### config.mk
export PLATFORM = asap7
export DESIGN_NAME = uart_frame_receiver
export DESIGN_NICKNAME = d
export VERILOG_FILES = /design/src/rtl/uart_pkg.sv /design/src/rtl/uart_bit_timer.sv /design/src/rtl/uart_frame_receiver.sv
export SDC_FILE = /design/constraint.sdc
export NUM_CORES = 1
export LEC_CHECK = 0
export CAP_MARGIN = 10
export CORE_ASPECT_RATIO = 0.6
export CORE_UTILIZATION = 35
export CORNER = TC
export CTS_BUF_LIST = BUFx4_ASAP7_75t_R BUFx8_ASAP7_75t_R
export CTS_CLUSTER_DIAMETER = 5
export CTS_CLUSTER_SIZE = 14
export DETAILED_ROUTE_END_ITERATION = 8
export DONT_BUFFER_PORTS = 1
export GPL_TIMING_DRIVEN = 0
export RECOVER_POWER = 25
export SETUP_SLACK_MARGIN = 15.0
export SLEW_MARGIN = 20
export SYNTH_ARGS = -nofsm -noshare
export SYNTH_HDL_FRONTEND = slang
export SYNTH_HIERARCHICAL = 1
export SYNTH_MINIMUM_KEEP_SIZE = 0
export SYNTH_SLANG_ARGS = --single-unit
### constraint.sdc
# times in ps, capacitances in fF
create_clock -name clock -period 290 [get_ports clock]
set_input_delay 58 -clock clock [delete_from_list [all_inputs] [get_ports clock]]
set_output_delay 58 -clock clock [all_outputs]
set_load 0.5 [all_outputs]
### src/rtl/uart_pkg.sv
// Shared types and defaults for the UART frame receiver and its bit timer.
package uart_pkg;

   localparam int MSG_BITS_DEFAULT     = 20;
   localparam int CLKS_PER_BIT_DEFAULT = 10;
   localparam int FRAME_BITS           = MSG_BITS_DEFAULT + 2;

   typedef enum logic [1:0] {
      IDLE  = 2'd0,
      START = 2'd1,
      DATA  = 2'd2,
      STOP  = 2'd3
   } rx_state_t;

   function automatic logic maj3(input logic a, input logic b, input logic c);
      return (a & b) | (a & c) | (b & c);
   endfunction

endpackage

### src/rtl/uart_bit_timer.sv
// Bit-period counter for the UART receiver with mid-bit and end-of-bit strobes.
module uart_bit_timer
   import uart_pkg::*;
#(
   parameter int CLKS_PER_BIT = CLKS_PER_BIT_DEFAULT,
   parameter int MID_COUNT    = CLKS_PER_BIT_DEFAULT / 2 - 1
) (
   input  logic clock,
   input  logic reset,
   input  logic clear,
   output logic mid_strobe,
   output logic end_strobe
);

   localparam int TW = $clog2(CLKS_PER_BIT);
   localparam logic [TW-1:0] MID  = TW'(MID_COUNT);
   localparam logic [TW-1:0] LAST = TW'(CLKS_PER_BIT - 1);

   logic [TW-1:0] count;

   always_ff @(posedge clock or posedge reset) begin
      if (reset) begin
         count <= '0;
      end else if (clear || (count == LAST)) begin
         count <= '0;
      end else begin
         count <= count + TW'(1);
      end
   end

   assign mid_strobe = (count == MID);
   assign end_strobe = (count == LAST);

endmodule

### src/rtl/uart_frame_receiver.sv
// UART frame receiver: start bit, MSG_BITS payload LSB first, stop bit.
// Define UART_RX_MAJORITY_EN for 2-of-3 majority sampling around mid-bit.
module uart_frame_receiver
   import uart_pkg::*;
#(
   parameter int CLKS_PER_BIT = CLKS_PER_BIT_DEFAULT,
   parameter int MSG_BITS     = MSG_BITS_DEFAULT
) (
   input  logic                clock,
   input  logic                reset,
   input  logic                serialIn,
   input  logic                ack,
   output logic [MSG_BITS-1:0] message,
   output logic                valid,
   output logic                framingError,
   output logic                overrun
);

   localparam int CW = $clog2(MSG_BITS + 1);
   localparam logic [CW-1:0] LAST_BIT = CW'(MSG_BITS - 1);
`ifdef UART_RX_MAJORITY_EN
   localparam int MID_COUNT = CLKS_PER_BIT / 2;
`else
   localparam int MID_COUNT = CLKS_PER_BIT / 2 - 1;
`endif

   rx_state_t           state;
   logic                sync_meta;
   logic                rxs;
   logic                rxs_prev;
   logic                sample_bit;
   logic                timer_clear;
   logic                mid_strobe;
   logic                end_strobe;
   logic [CW-1:0]       bit_count;
   logic [MSG_BITS-1:0] shift;

   always_ff @(posedge clock or posedge reset) begin
      if (reset) begin
         sync_meta <= 1'b1;
         rxs       <= 1'b1;
         rxs_prev  <= 1'b1;
      end else begin
         sync_meta <= serialIn;
         rxs       <= sync_meta;
         rxs_prev  <= rxs;
      end
   end

`ifdef UART_RX_MAJORITY_EN
   logic rxs_prev2;

   always_ff @(posedge clock or posedge reset) begin
      if (reset) begin
         rxs_prev2 <= 1'b1;
      end else begin
         rxs_prev2 <= rxs_prev;
      end
   end

   // Decision taken one clock after mid-bit, voting over mid-1, mid, mid+1.
   assign sample_bit = maj3(rxs_prev2, rxs_prev, rxs);
`else
   assign sample_bit = rxs;
`endif

   // Clearing at the start-bit decision aligns every later decision with end_strobe.
   always_comb begin
      timer_clear = 1'b0;
      if (state == IDLE) begin
         timer_clear = 1'b1;
      end else if ((state == START) && mid_strobe) begin
         timer_clear = 1'b1;
      end
   end

   uart_bit_timer #(
      .CLKS_PER_BIT (CLKS_PER_BIT),
      .MID_COUNT    (MID_COUNT)
   ) u_bit_timer (
      .clock      (clock),
      .reset      (reset),
      .clear      (timer_clear),
      .mid_strobe (mid_strobe),
      .end_strobe (end_strobe)
   );

   always_ff @(posedge clock or posedge reset) begin
      if (reset) begin
         state        <= IDLE;
         bit_count    <= '0;
         shift        <= '0;
         message      <= '0;
         valid        <= 1'b0;
         framingError <= 1'b0;
         overrun      <= 1'b0;
      end else begin
         framingError <= 1'b0;
         overrun      <= 1'b0;
         if (ack && valid) begin
            valid <= 1'b0;
         end
         unique case (state)
            IDLE: begin
               if (rxs_prev && !rxs) begin
                  state <= START;
               end
            end
            START: begin
               if (mid_strobe) begin
                  bit_count <= '0;
                  state     <= sample_bit ? IDLE : DATA;
               end
            end
            DATA: begin
               if (end_strobe) begin
                  shift     <= {sample_bit, shift[MSG_BITS-1:1]};
                  bit_count <= bit_count + CW'(1);
                  if (bit_count == LAST_BIT) begin
                     state <= STOP;
                  end
               end
            end
            STOP: begin
               if (end_strobe) begin
                  state <= IDLE;
                  if (!sample_bit) begin
                     framingError <= 1'b1;
                  end else if (!valid || ack) begin
                     message <= shift;
                     valid   <= 1'b1;
                  end else begin
                     overrun <= 1'b1;
                  end
               end
            end
         endcase
      end
   end

endmodule
# Word level (Yosys, flattened, before mapping)
# Cells that the tools add are included.
[word_totals]
reg_bits = 57
in_bits = 4
output_inout_bits = 23
[op_classes]
add_sub_neg = 2
eq_ne = 11
n_mux = 25
n_reduce_logical = 13
[op_table]
columns = ["operator", "count"]
rows = [
  ["two-way mux 1 bit", 14],
  ["two-way mux 2 bit", 6],
  ["two-way mux 5 bit", 2],
  ["one-hot mux 5 bit (2 select lines)", 1],
  ["inequality test 2 bit (second input constant)", 4],
  ["one-hot mux 2 bit (4 select lines)", 1],
  ["adder 5 x 1 -> 5 bit (second input constant)", 1],
  ["== test 5 bit (second input constant)", 1],
  ["AND reduction 5 bit", 1],
  ["adder 4 x 1 -> 4 bit (second input constant)", 1],
  ["== test 2 bit (second input constant)", 2],
  ["== test 4 x 3 -> 1 bit (second input constant)", 1],
  ["== test 4 bit (second input constant)", 1],
  ["two-way mux 4 bit", 1],
  ["AND reduction 4 bit", 1],
  ["logical AND 1 bit", 3],
  ["AND reduction 3 bit", 1],
  ["== test 2 x 1 -> 1 bit (second input constant)", 1],
  ["logical NOT 1 bit", 2],
  ["logical NOT 2 bit", 1],
  ["logical OR 1 bit", 2],
  ["inequality test 2 x 1 -> 1 bit (second input constant)", 1],
  ["AND reduction 2 bit", 1],
  ["nonzero test 2 bit", 1],
]

# Longest topological paths before layout
# Gate-level depths: netlist of the first run.
[depth]
depth_word = 6
mapped_depth = 6
mapped_depth_nobuf = 5

# Hierarchy
# The synthesis of the first run kept the hierarchy.
[by_module_without_submodules]
columns = ["module", "instances", "cells_per_inst", "area_each_um2", "seq_area_each_um2"]
rows = [
  ["uart_frame_receiver", 1, 250, 37.806, 20.091],
  ["uart_bit_timer", 1, 24, 3.295, 1.516],
]

# Worst setup path before layout of the first run
# OpenSTA, ideal clock, no wires.
[synth_timing]
kind = "register to register"
startpoint = "register u_bit_timer.count[0]"
endpoint = "register shift[10]"
arrival_time_ps = 241.9
required_time_ps = 271.2
setup_slack_ps = 29.3
path_stages_with_launch = 7
path_buffers = 1
period_less_slack_ps = 260.7
cell_sequence = "DFFASRHQNx1 -> INVx1 -> AND4x2 -> AND2x4 -> AND2x2 -> BUFx6f -> OA21x2"
[synth_between]
elab_chain_cells = 2
[synth_lines]
columns = ["element", "line_no", "text"]
rows = [
  ["start: declaration", "uart_bit_timer.sv:19", "logic [TW-1:0] count;"],
  ["start signal: assignment", "uart_bit_timer.sv:27", "count <= count + TW'(1);"],
  ["== test 4 bit", "uart_bit_timer.sv:32", "assign end_strobe = (count == LAST);"],
  ["named net end_strobe", "uart_frame_receiver.sv:34", "logic end_strobe;"],
  ["AND reduction 2 bit (no source line)", "n/a", ""],
  ["end signal: assignment", "uart_frame_receiver.sv:117", "shift <= {sample_bit, shift[MSG_BITS-1:1]};"],
  ["end: declaration", "uart_frame_receiver.sv:36", "logic [MSG_BITS-1:0] shift;"],
]
# The timed path passes the listed nets, and every way through them passes these cells.
# A chain may end at the register's enable or synchronous reset.

# Worst setup path after layout of the first run
# Same ends and word-level chain as after synthesis.

==> reports/summary.json, run 1 <==
{
  "dpl_cell_area_um2": 45.9,
  "crit_path_start_kind": "register",
  "final.setup_skew_ps": 3.76,
  "initialDrtViolationCount": 80,
  "finalWorstPathRequiredPeriod_ps": 269,
  "insertion_delay_ps": 62,
  "hold-path-cell-count": 2,
  "worst_pin_slew_ps": 114,
  "synth_comb_area_leader": "simple AND/OR/NAND/NOR gates",
  "p_total_mw": 0.700,
  "drive_above_1_share_pct": 31.6,
  "fin_tns_setup_ps": 0,
  "grt_first_pass_wirelength_um": 1270,
  "io_pins": 27,
  "placedCellCount": 391,
  "max_cap_viol_count": 0,
  "fraction_of_registers_with_async_set_or_reset_after_synthesis_pct": 100,
  "num-fill-cells": 559,
  "nNetsFinal": 354,
  "fp.dieArea_um2": 166,
  "rows": 30,
  "die_w_um": 16.0,
  "crit-reg2reg-launch": "u_bit_timer/count[0]",
  "synth_top_flop_cell": "DFFASRHQNx1",
  "path_max_fanout": 10,
  "cp-startpoint": "u_bit_timer/count[0]",
  "cts_tree": "built",
  "grt_overflow": 0,
  "critical_path.endpoint_type": "register",
  "synth_seq_area_share_pct": 52.6,
  "wl_um": 808,
  "max_freq_mhz": 3720,
  "cts_sinks": 57,
  "grt_setup_unrepaired": "false",
  "grt_max_degree": 23,
  "cts_root_buffer": "BUFx4",
  "setup_viol": 0,
  "synth-adder-area-share_pct": 0,
  "arrival_ps": 312,
  "route.vias.total": 2825,
  "min_to": "valid",
  "wl_m4_um": 80,
  "largest_area_contributor_in_the_netlist": "DFFASRHQNx1",
  "gp_congestion": 0.555,
  "tritoncts.num_buffers": 9,
  "relSlewSlack_pct": 64.4,
  "synth_area_um2": 41.1,
  "timing.rr.end": "shift[10]",
  "yosys.area.top_type_share_pct": 52.6,
  "final-max-slew-violation-count": 0,
  "fin_crit_sh_pct": 92.6,
  "first_global_vias": 2424,
  "share_of_the_synthesized_netlist_area_taken_by_xor_and_xnor_gates_pct": 0.390,
  "holdCritStartpoint": "ack",
  "synth_area_leaders": "DFFASRHQNx1 53%, OA21x2 11%, INVx1 5.7%, OR5x1 5.7%, OR3x1 5.3%",
  "vias_per_cell": 6.82,
  "cts_buffer_depth": 2,
  "post_route_m2_wirelength_um": 370,
  "static-leakage-power_nw": 35.3,
  "chipHeight_um": 10.4,
  "timing.hold.worst.class": "in -> reg",
  "core_area_um2": 113,
  "floorplan.initialDensity_pct": 36.4,
  "m3WireLength_um": 341,
  "number_of_cells_on_the_worst_reg_to_reg_path": 6,
  "pwr_density_cell_nw_per_um2": 14700,
  "ys_ff_latch": 57,
  "criticalPathCategory": "reg -> reg",
  "ys_types": 36,
  "stdcell_count": 414,
  "port_buffers": 0,
  "synth-warning-count": 33,
  "layout_overhead_on_the_synthesized_area_pct": 16.0,
  "final_core_util_pct": 42.2,
  "outcome": "completed",
  "detail_route.first_pass.iterations": 3,
  "diodes": 0,
  "placed_wire_length_estimate_um": 565,
  "postRouteAntennaNets": 0,
  "h-tree-depth": 3,
  "postLayoutCellArea_um2": 47.7,
  "timing.hold.ws_ps": 10.4,
  "clkTransAtPathRegs_ps": 20,
  "final-hold-violation-count": 0,
  "dpl_worst_slack_ps": 9.70,
  "rrSetupSlack_ps": 21,
  "syn_inst": 274,
  "vdd_drop_max_v": 0.00338,
  "synthSimpleGateAreaFrac_pct": 18.6,
  "grtUsageTotal_pct": 6.08,
  "remaining_drc_errors": 0,
  "smallest_setup_slack_after_layout_ps": 21.5,
  "synth_compound_area_share_pct": 16.5,
  "drt-wirelength-per-cell_um": 1.95,
  "post_synth.cell_area_avg_um2": 0.150,
  "worstPathRequired_ps": 333
}
-- registers in the layout, indices dropped and copies added (netlist names) --
name and flops:
state 2, shift 20, overrun 1, bit_count 5
framingError 1, rxs_prev 1, message 20, valid 1
sync_meta 1, u_bit_timer/count 4, rxs 1
-- how the worst max path moves through the flow --
stage | end | slack (ps) | depth (start not counted)
floorplan | rxs | 25 | 1
global placement | rxs_prev | -33 | 1
detailed placement | overrun | 10 | 6
CTS | shift[16] | 21 | 6
global route | message[5] | 15 | 6
finish | shift[10] | 21 | 6
-- worst max-delay path: stages, from the launching register on --
cell	delay, ps
DFFASRHQNx1	67
INVx2	19
AND4x2	53
AND2x4	31
AND2x2	30
BUFx6f	24
OA21x2	22
-- power breakdown --
group / leakage (nW) / switching [mW] / internal [mW]
sequential: 8.34 / 0.0243 / 0.250
combinational: 25.4 / 0.153 / 0.115
clock: 1.64 / 0.0824 / 0.0763
total: 35.3 / 0.259 / 0.441
-- synth_stat cells, types with 2 or more instances --
library cell   n
OA21x2        46
OAI21x1        3
AO21x1         3
NOR2x1         7
BUFx6f         9
OR3x1         25
OR5x1         20
BUFx2          9
INVx1         54
AOI21x1        2
OR2x2          3
NAND2x1        5
OR4x1          3
AND4x2         2
DFFASRHQNx1   57
INVx2          3
TIEHIx1        2
OA211x2        3
-- kinds of logic after synthesis --
family / Yosys count
compound gates: 62
other cells: 2
xor+xnor: 1
flops: 57
simple gates: 74
buf+inv: 78
-- repair_timing --
action,4_1_cts,5_1_grt
gates cloned,0,0
setup endpoints to repair,41,34
hold endpoints to repair,17,0
setup buffers,2,1
hold buffers,5,0
gates resized for setup,0,1
pin swaps,0,1
-- routing by layer --
metal | GRT usage [%] | share of wire (%) | up-vias
M1 | - | - | 1018
M4 | 2.53 | 9.9 | 22
M3 | 10.1 | 42 | 170
M7 | 0 | 0 | -
M6 | 0 | 0 | 0
M5 | 1.37 | 2.0 | 0
M2 | 16.0 | 46 | 1615
-- cells in the final DEF (no fill, tap or decap), types with 4 or more instances in the layout --
cell type / count
DFFASRHQNx1: 57
TIEHIx1: 57
INVx1: 53
OA21x2: 46
OR3x1: 25
OR5x1: 20
BUFx2: 15
BUFx4: 10
BUFx6f: 9
INVx2: 8
NOR2x1: 7
NAND2x1: 5
BUFx3: 4
-- cell type report --
type                            count  area [µm²]  area share [%]
Buffer                             20        2.17            4.56
Clock inverter                      4       0.233           0.489
Tap cell                           60        1.75            3.67
Multi-Input combinational cell    137        14.6            30.6
Tie cell                           57        2.49            5.23
Clock buffer                       11        1.20            2.51
Sequential cell                    57        21.6            45.3
Inverter                           58        2.65            5.57
Timing Repair Buffer               10       0.962            2.02
Note: power is estimated with default switching activity, not from simulation.
==> run 2: changes to the inputs <==
--- a/config.mk
+++ b/config.mk
@@ -5,6 +5,7 @@
 export SDC_FILE = /design/constraint.sdc
 export NUM_CORES = 1
 export LEC_CHECK = 0
+export ABC_AREA = 1
 export CAP_MARGIN = 10
 export CORE_ASPECT_RATIO = 0.6
 export CORE_UTILIZATION = 35
==> reports/summary.json, run 2 <==
{
  "num-fill-cells": {"value": 609, "change": "+8.9%"},
  "grt_overflow": {"value": 0, "change": "unchanged"},
  "synth_area": {"value": 42.1, "unit": "µm²", "change": "+2.4%"},
  "largest_area_contributor_in_the_netlist": "DFFASRHQNx1",
  "crit_path_start_kind": "register",
  "gp_congestion": {"value": 0.517, "change": "-6.9%"},
  "postLayoutCellArea": {"value": 48.9, "unit": "µm²", "change": "+2.7%"},
  "h-tree-depth": {"value": 3, "change": "unchanged"},
  "yosys.area.top_type_share": {"value": 51.3, "unit": "%", "change": "-1.2 points"},
  "ys_ff_latch": {"value": 57, "change": "unchanged"},
  "detail_route.first_pass.iterations": {"value": 3, "change": "unchanged"},
  "first_global_vias": {"value": 2300, "change": "-5.1%"},
  "fin_tns_setup": {"value": 0, "unit": "ps", "change": "unchanged"},
  "max_freq": {"value": 3700, "unit": "MHz", "change": "-0.53%"},
  "synth-warning-count": {"value": 33, "change": "unchanged"},
  "final-max-slew-violation-count": {"value": 0, "change": "unchanged"},
  "drt-wirelength-per-cell": {"value": 1.79, "unit": "µm", "change": "-8.3%"},
  "diodes": {"value": 0, "change": "unchanged"},
  "synth_seq_area_share": {"value": 51.3, "unit": "%", "change": "-1.2 points"},
  "critical_path.endpoint_type": "register",
  "mostFrequentLayoutCell": "OAI21x1",
  "final_core_util": {"value": 41.5, "unit": "%", "change": "-0.76 points"},
  "tritoncts.num_buffers": {"value": 9, "change": "unchanged"},
  "timing.hold.worst.class": "in -> async",
  "syn_inst": {"value": 264, "change": "-3.6%"},
  "sequential_cell_area": {"value": 21.6, "unit": "µm²", "change": "unchanged"},
  "placed_wire_length_estimate": {"value": 537, "unit": "µm", "change": "-5.0%"},
  "die_w": {"value": 16.2, "unit": "µm", "change": "+1.1%"},
  "grtUsageTotal": {"value": 5.63, "unit": "%", "change": "-0.45 points"},
  "cts_sinks": {"value": 57, "change": "unchanged"},
  "port_buffers": {"value": 0, "change": "unchanged"},
  "remaining_drc_errors": {"value": 0, "change": "unchanged"},
  "worst_pin_slew": {"value": 129, "unit": "ps", "change": "+15.0 ps"},
  "p_total": {"value": 0.633, "unit": "mW", "change": "-9.7%"},
  "relSlewSlack": {"value": 59.7, "unit": "%", "change": "-4.7 points"},
  "core_area": {"value": 118, "unit": "µm²", "change": "+4.5%"},
  "finalWorstPathRequiredPeriod": {"value": 270, "unit": "ps", "change": "+1.42 ps"},
  "path_max_fanout": {"value": 10, "change": "unchanged"},
  "layout_overhead_on_the_synthesized_area_pct": 16.2,
  "clkTransAtPathRegs": {"value": 20, "unit": "ps", "change": "about the same"},
  "post_synth.cell_area_avg": {"value": 0.159, "unit": "µm²", "change": "+6.3%"},
  "cts_tree": "built",
  "synth_area_leaders": "DFFASRHQNx1 51%, OAI21x1 19%, AO21x1 4.8%, INVx1 4.1%, BUFx12f 3.1%",
  "pwr_density_cell": {"value": 12900, "unit": "nW/µm²", "change": "-12%"},
  "drive_above_1_share": {"value": 18.7, "unit": "%", "change": "-13 points"},
  "reg.largest.list": "message x20, shift x20, bit_count x5",
  "floorplan.initialDensity": {"value": 35.7, "unit": "%", "change": "-0.74 points"},
  "cts_root_buffer": "BUFx4",
  "fin_crit_sh": {"value": 93.1, "unit": "%", "change": "+0.49 points"},
  "nNetsFinal": {"value": 346, "change": "-2.3%"},
  "grt_max_degree": {"value": 25, "change": "+8.7%"},
  "rows": {"value": 31, "change": "+3.3%"},
  "cts_buffer_depth": {"value": 2, "change": "unchanged"},
  "yosysMostFrequentCell": "OAI21x1",
  "area_of_combinational_cells_with_multiple_inputs": {"value": 16.2, "unit": "µm²", "change": "+11%"},
  "arrival": {"value": 312, "unit": "ps", "change": "about the same"},
  "static-leakage-power": {"value": 32.9, "unit": "nW", "change": "-6.9%"},
  "route.vias.total": {"value": 2516, "change": "-11%"},
  "chipHeight": {"value": 10.5, "unit": "µm", "change": "+0.97%"},
  "initialDrtViolationCount": {"value": 86, "change": "+7.5%"},
  "placedCellCount": {"value": 383, "change": "-2.0%"},
  "max_cap_viol_count": {"value": 0, "change": "unchanged"},
  "grt_setup_unrepaired": "true",
  "setup_viol": {"value": 0, "change": "unchanged"},
  "outcome": "completed",
  "layout.cells.most_common_list": "69 x OAI21x1, 57 x DFFASRHQNx1, 57 x TIEHIx1, 38 x INVx1, 23 x AO21x1",
  "insertion_delay": {"value": 62, "unit": "ps", "change": "about the same"},
  "ys_types": {"value": 29, "change": "-19%"},
  "io_pins": {"value": 27, "change": "unchanged"},
  "grt_first_pass_wirelength": {"value": 1190, "unit": "µm", "change": "-6.8%"},
  "dpl_cell_area": {"value": 46.9, "unit": "µm²", "change": "+2.2%"},
  "vias_per_cell": {"value": 6.15, "change": "-9.8%"},
  "criticalPathCategory": "reg -> reg",
  "postRouteAntennaNets": {"value": 0, "change": "unchanged"},
  "final.setup_skew": {"value": 3.72, "unit": "ps", "change": "-0.0319 ps"},
  "fp.dieArea": {"value": 170, "unit": "µm²", "change": "+2.0%"},
  "wl": {"value": 732, "unit": "µm", "change": "-9.4%"},
  "vdd_drop_max": {"value": 0.00317, "unit": "V", "change": "-6.3%"},
  "synth_top_flop_cell": "DFFASRHQNx1",
  "final-hold-violation-count": {"value": 0, "change": "unchanged"},
  "synth.top_cells.by_count": "69 x OAI21x1, 57 x DFFASRHQNx1, 39 x INVx1",
  "fraction_of_registers_with_async_set_or_reset_after_synthesis": {"value": 100, "unit": "%", "change": "unchanged"},
  "worstPathRequired": {"value": 332, "unit": "ps", "change": "-2 ps"},
  "stdcell_count": {"value": 409, "change": "-1.2%"}
}
## run 2: changes by cell type in the layout (fill, tap and decap cells not counted), sizes merged, moves of 4 or more
cell,delta
OA21,-44
OR3,-25
NAND2,+6
NOR2,+11
AO21,+20
AOI21,+4
OAI21,+66
INV,-11
BUF,-5
OR5,-20
## run 2: worst max-delay path: stages, from the launching register on
cell         delay [ps]
DFFASRHQNx1          71
INVx2                16
NAND2x1              21
NOR2x1               13
BUFx3                30
NAND3x2              32
BUFx4f               35
OAI21x1              16
OAI21x1              10
## run 2: per-layer routing
layer / track usage (%) / wire, µm / vias up
M3: 9.24 / 315 / 92
M7: 0 / 0 / -
M1: - / - / 945
M2: 14.2 / 340 / 1451
M6: 0 / 0 / 0
M5: 1.45 / 17 / 0
M4: 2.95 / 58 / 28
## run 2: layout make-up
class	count	share of cell area [%]
Clock buffer	10	2.09
Tie cell	57	5.10
Timing Repair Buffer	12	2.29
Tap cell	62	3.69
Buffer	14	4.23
Sequential cell	57	44.2
Multi-Input combinational cell	146	33.1
Inverter	45	4.50
Clock inverter	6	0.834
## run 2: power breakdown
group          leakage, nW  internal, mW  switching [mW]  total, mW
sequential            9.04         0.203          0.0194      0.223
combinational         22.2        0.0971           0.155      0.252
clock                 1.60        0.0684          0.0893      0.158
## run 2: worst paths after layout
check                      depth (start not counted)                    to                 start  slack (ps)
max                                                8           message[16]  u_bit_timer/count[3]          20
min                                                3  u_bit_timer/count[0]                 reset          13
max reg2reg                                        8           message[16]  u_bit_timer/count[3]          20
min reg2reg                                        1                   rxs             sync_meta          49
max in group asynchronous                          3              rxs_prev                 reset         127
min in group clock                                 2             sync_meta              serialIn          13
## run 2: timing repair
item	4_1_cts	5_1_grt
setup endpoints to repair	8	28
hold endpoints to repair	17	0
setup buffers	1	5
pin swaps	0	1
gates resized for setup	0	3
hold buffers	4	0
## run 2: kinds of logic after synthesis
kind of cell | after synthesis | share of synthesized area, %
AO/OA/AOI/OAI | 102 | 26.7
XOR/XNOR | 2 | 0.762
buffers and inverters | 59 | 9.98
flip-flops | 57 | 51.3
other | 2 | 0.208
AND/OR/NAND/NOR | 42 | 11.0
## run 2: metrics by stage
stage / hold slack [ps] / setup slack [ps]
CTS: 9.08 / 15.6
detailed placement: 47.2 / 12.2
global placement: 47.7 / -35.9
floorplan: 45.5 / 25.0
global route: 8.83 / 9.37
finish: 12.6 / 20.1
==> run 3: changes to the inputs <==
--- a/config.mk
+++ b/config.mk
@@ -16,6 +16,7 @@
 export DETAILED_ROUTE_END_ITERATION = 8
 export DONT_BUFFER_PORTS = 1
 export GPL_TIMING_DRIVEN = 0
+export PLACE_DENSITY = 0.56
 export RECOVER_POWER = 25
 export SETUP_SLACK_MARGIN = 15.0
 export SLEW_MARGIN = 20
==> reports/summary.json, run 3 (synthesis gave the netlist of run 2 again) <==
{
  "cts_tree": "built",
  "critical_path.endpoint_type": "register",
  "cts_sinks": {"value": 57, "change": "unchanged"},
  "insertion_delay": {"value": 61, "unit": "ps", "change": "about the same"},
  "clkTransAtPathRegs": {"value": 20, "unit": "ps", "change": "about the same"},
  "route.vias.total": {"value": 2575, "change": "+2.3%"},
  "wl": {"value": 720, "unit": "µm", "change": "-1.6%"},
  "detail_route.first_pass.iterations": {"value": 2, "change": "-1"},
  "final.setup_skew": {"value": 3.78, "unit": "ps", "change": "+0.0613 ps"},
  "timing.hold.ws": {"value": 11.9, "unit": "ps", "change": "-0.629 ps"},
  "dpl_cell_area": {"value": 46.9, "unit": "µm²", "change": "unchanged"},
  "number_of_cells_on_the_worst_reg_to_reg_path": {"value": 7, "change": "-1"},
  "grt_overflow": {"value": 0, "change": "unchanged"},
  "fin_tns_setup": {"value": 0, "unit": "ps", "change": "unchanged"},
  "core_area": {"value": 118, "unit": "µm²", "change": "unchanged"},
  "remaining_drc_errors": {"value": 0, "change": "unchanged"},
  "port_buffers": {"value": 0, "change": "unchanged"},
  "mostFrequentLayoutCell": "OAI21x1",
  "layout.cells.most_common_list": "69 x OAI21x1, 57 x DFFASRHQNx1, 57 x TIEHIx1, 38 x INVx1, 23 x AO21x1",
  "critPathCapture": "message[15]",
  "final-max-slew-violation-count": {"value": 0, "change": "unchanged"},
  "setup_viol": {"value": 0, "change": "unchanged"},
  "max_freq": {"value": 3780, "unit": "MHz", "change": "+2.0%"},
  "first_global_vias": {"value": 2328, "change": "+1.2%"},
  "timing.hold.worst.class": "in -> async",
  "num-fill-cells": {"value": 575, "change": "-5.6%"},
  "cts_buffer_depth": {"value": 2, "change": "unchanged"},
  "tritoncts.num_buffers": {"value": 9, "change": "unchanged"},
  "smallest_setup_slack_after_layout": {"value": 25.2, "unit": "ps", "change": "+5.19 ps"},
  "layout_overhead_on_the_synthesized_area_pct": 16.0,
  "placed_wire_length_estimate": {"value": 535, "unit": "µm", "change": "-0.45%"},
  "die_w": {"value": 16.2, "unit": "µm", "change": "unchanged"},
  "initialDrtViolationCount": {"value": 34, "change": "-60%"},
  "finalWorstPathRequiredPeriod": {"value": 265, "unit": "ps", "change": "-5.19 ps"},
  "postRouteAntennaNets": {"value": 0, "change": "unchanged"},
  "static-leakage-power": {"value": 32.7, "unit": "nW", "change": "-0.53%"},
  "drt-wirelength-per-cell": {"value": 1.76, "unit": "µm", "change": "-1.4%"},
  "grtUsageTotal": {"value": 5.56, "unit": "%", "change": "-0.072 points"},
  "gp_congestion": {"value": 0.507, "change": "-1.9%"},
  "vdd_drop_max": {"value": 0.00253, "unit": "V", "change": "-20%"},
  "max_cap_viol_count": {"value": 0, "change": "unchanged"},
  "criticalPathCategory": "reg -> reg",
  "worst_pin_slew": {"value": 130, "unit": "ps", "change": "+0.514 ps"},
  "fp.dieArea": {"value": 170, "unit": "µm²", "change": "unchanged"},
  "path_max_fanout": {"value": 10, "change": "unchanged"},
  "final-hold-violation-count": {"value": 0, "change": "unchanged"},
  "grt_setup_unrepaired": "true",
  "drive_above_1_share": {"value": 18.5, "unit": "%", "change": "-0.23 points"},
  "pwr_density_cell": {"value": 12900, "unit": "nW/µm²", "change": "-0.55%"},
  "crit-reg2reg-launch": "u_bit_timer/count[1]",
  "floorplan.initialDensity": {"value": 35.7, "unit": "%", "change": "unchanged"},
  "p_total": {"value": 0.628, "unit": "mW", "change": "-0.79%"},
  "cp-startpoint": "u_bit_timer/count[1]",
  "crit_path_start_kind": "register",
  "relSlewSlack": {"value": 59.5, "unit": "%", "change": "-0.16 points"},
  "timing.rr.end": "message[15]",
  "diodes": {"value": 0, "change": "unchanged"},
  "sequential_cell_area": {"value": 21.6, "unit": "µm²", "change": "unchanged"},
  "grt_first_pass_wirelength": {"value": 1180, "unit": "µm", "change": "-0.51%"},
  "dpl_worst_slack": {"value": 9.65, "unit": "ps", "change": "-2.55 ps"},
  "rrSetupSlack": {"value": 25, "unit": "ps", "change": "+5 ps"},
  "postLayoutCellArea": {"value": 48.8, "unit": "µm²", "change": "-0.24%"},
  "h-tree-depth": {"value": 3, "change": "unchanged"},
  "area_of_combinational_cells_with_multiple_inputs": {"value": 16.2, "unit": "µm²", "change": "unchanged"},
  "worstPathRequired": {"value": 331, "unit": "ps", "change": "about the same"},
  "rows": {"value": 31, "change": "unchanged"},
  "arrival": {"value": 306, "unit": "ps", "change": "-6 ps"},
  "io_pins": {"value": 27, "change": "unchanged"},
  "reg.largest.list": "message x20, shift x20, bit_count x5",
  "chipHeight": {"value": 10.5, "unit": "µm", "change": "unchanged"},
  "grt_max_degree": {"value": 25, "change": "unchanged"},
  "cts_root_buffer": "BUFx4",
  "vias_per_cell": {"value": 6.31, "change": "+2.6%"},
  "fin_crit_sh": {"value": 91.3, "unit": "%", "change": "-1.8 points"},
  "outcome": "completed",
  "nNetsFinal": {"value": 345, "change": "-0.29%"}
}
[run 3: power by group]
part	switching, mW	internal (mW)
Combinational	0.153	0.0945
Sequential	0.0192	0.203
Clock	0.0894	0.0687
Total	0.261	0.366
[run 3: how the worst min path moves through the flow]
stage,end,cells past startpoint
after floorplan,u_bit_timer/count[0],1
after global placement,sync_meta,0
after detailed placement,rxs,1
after CTS,state[1],2
after global routing,sync_meta,2
final,u_bit_timer/count[3],3
[run 3: area by class of cell]
type | instances | area share [%]
multi-input cells | 146 | 33.2
repair buffers | 11 | 2.12
plain buffers | 14 | 4.18
clock inverters | 6 | 0.836
flip-flops and latches | 57 | 44.3
inverters | 45 | 4.51
tie cells | 57 | 5.11
clock buffers | 10 | 2.09
well taps | 62 | 3.70
[run 3: through the flow]
| stage | cells | util [%] |
|---|---|---|
| 5_1_grt | 408 | 41.4 |
| 3_5_place_dp | 383 | 39.7 |
| 4_1_cts | 405 | 41.3 |
| 6_report | 408 | 41.4 |
| 3_3_place_gp | 381 | 39.3 |
| 2_1_floorplan | 319 | - |
[run 3: layer usage]
metal	wire, µm	up-vias	global-route usage [%]
M5	19	0	1.52
M7	0	-	0
M3	308	109	9.06
M6	0	0	0
M4	69	21	2.84
M2	323	1502	14.1
M1	-	943	-
[run 3: timing repair]
item | 4_1_cts | 5_1_grt
endpoints found under the setup margin | 10 | 28
endpoints found under the hold margin | 18 | 0
pin swaps | 0 | 1
setup buffers | 2 | 3
resized for setup | 0 | 2
hold buffers | 4 | 0
[run 3: critical path, cell delays in order, from the launching register on]
cell and delay, ps:
DFFASRHQNx1 73, NAND2x1 26, NOR2x1 16, BUFx3 30, NAND3x2 30, BUFx4f 33, OAI21x1 17, OAI21x1 11
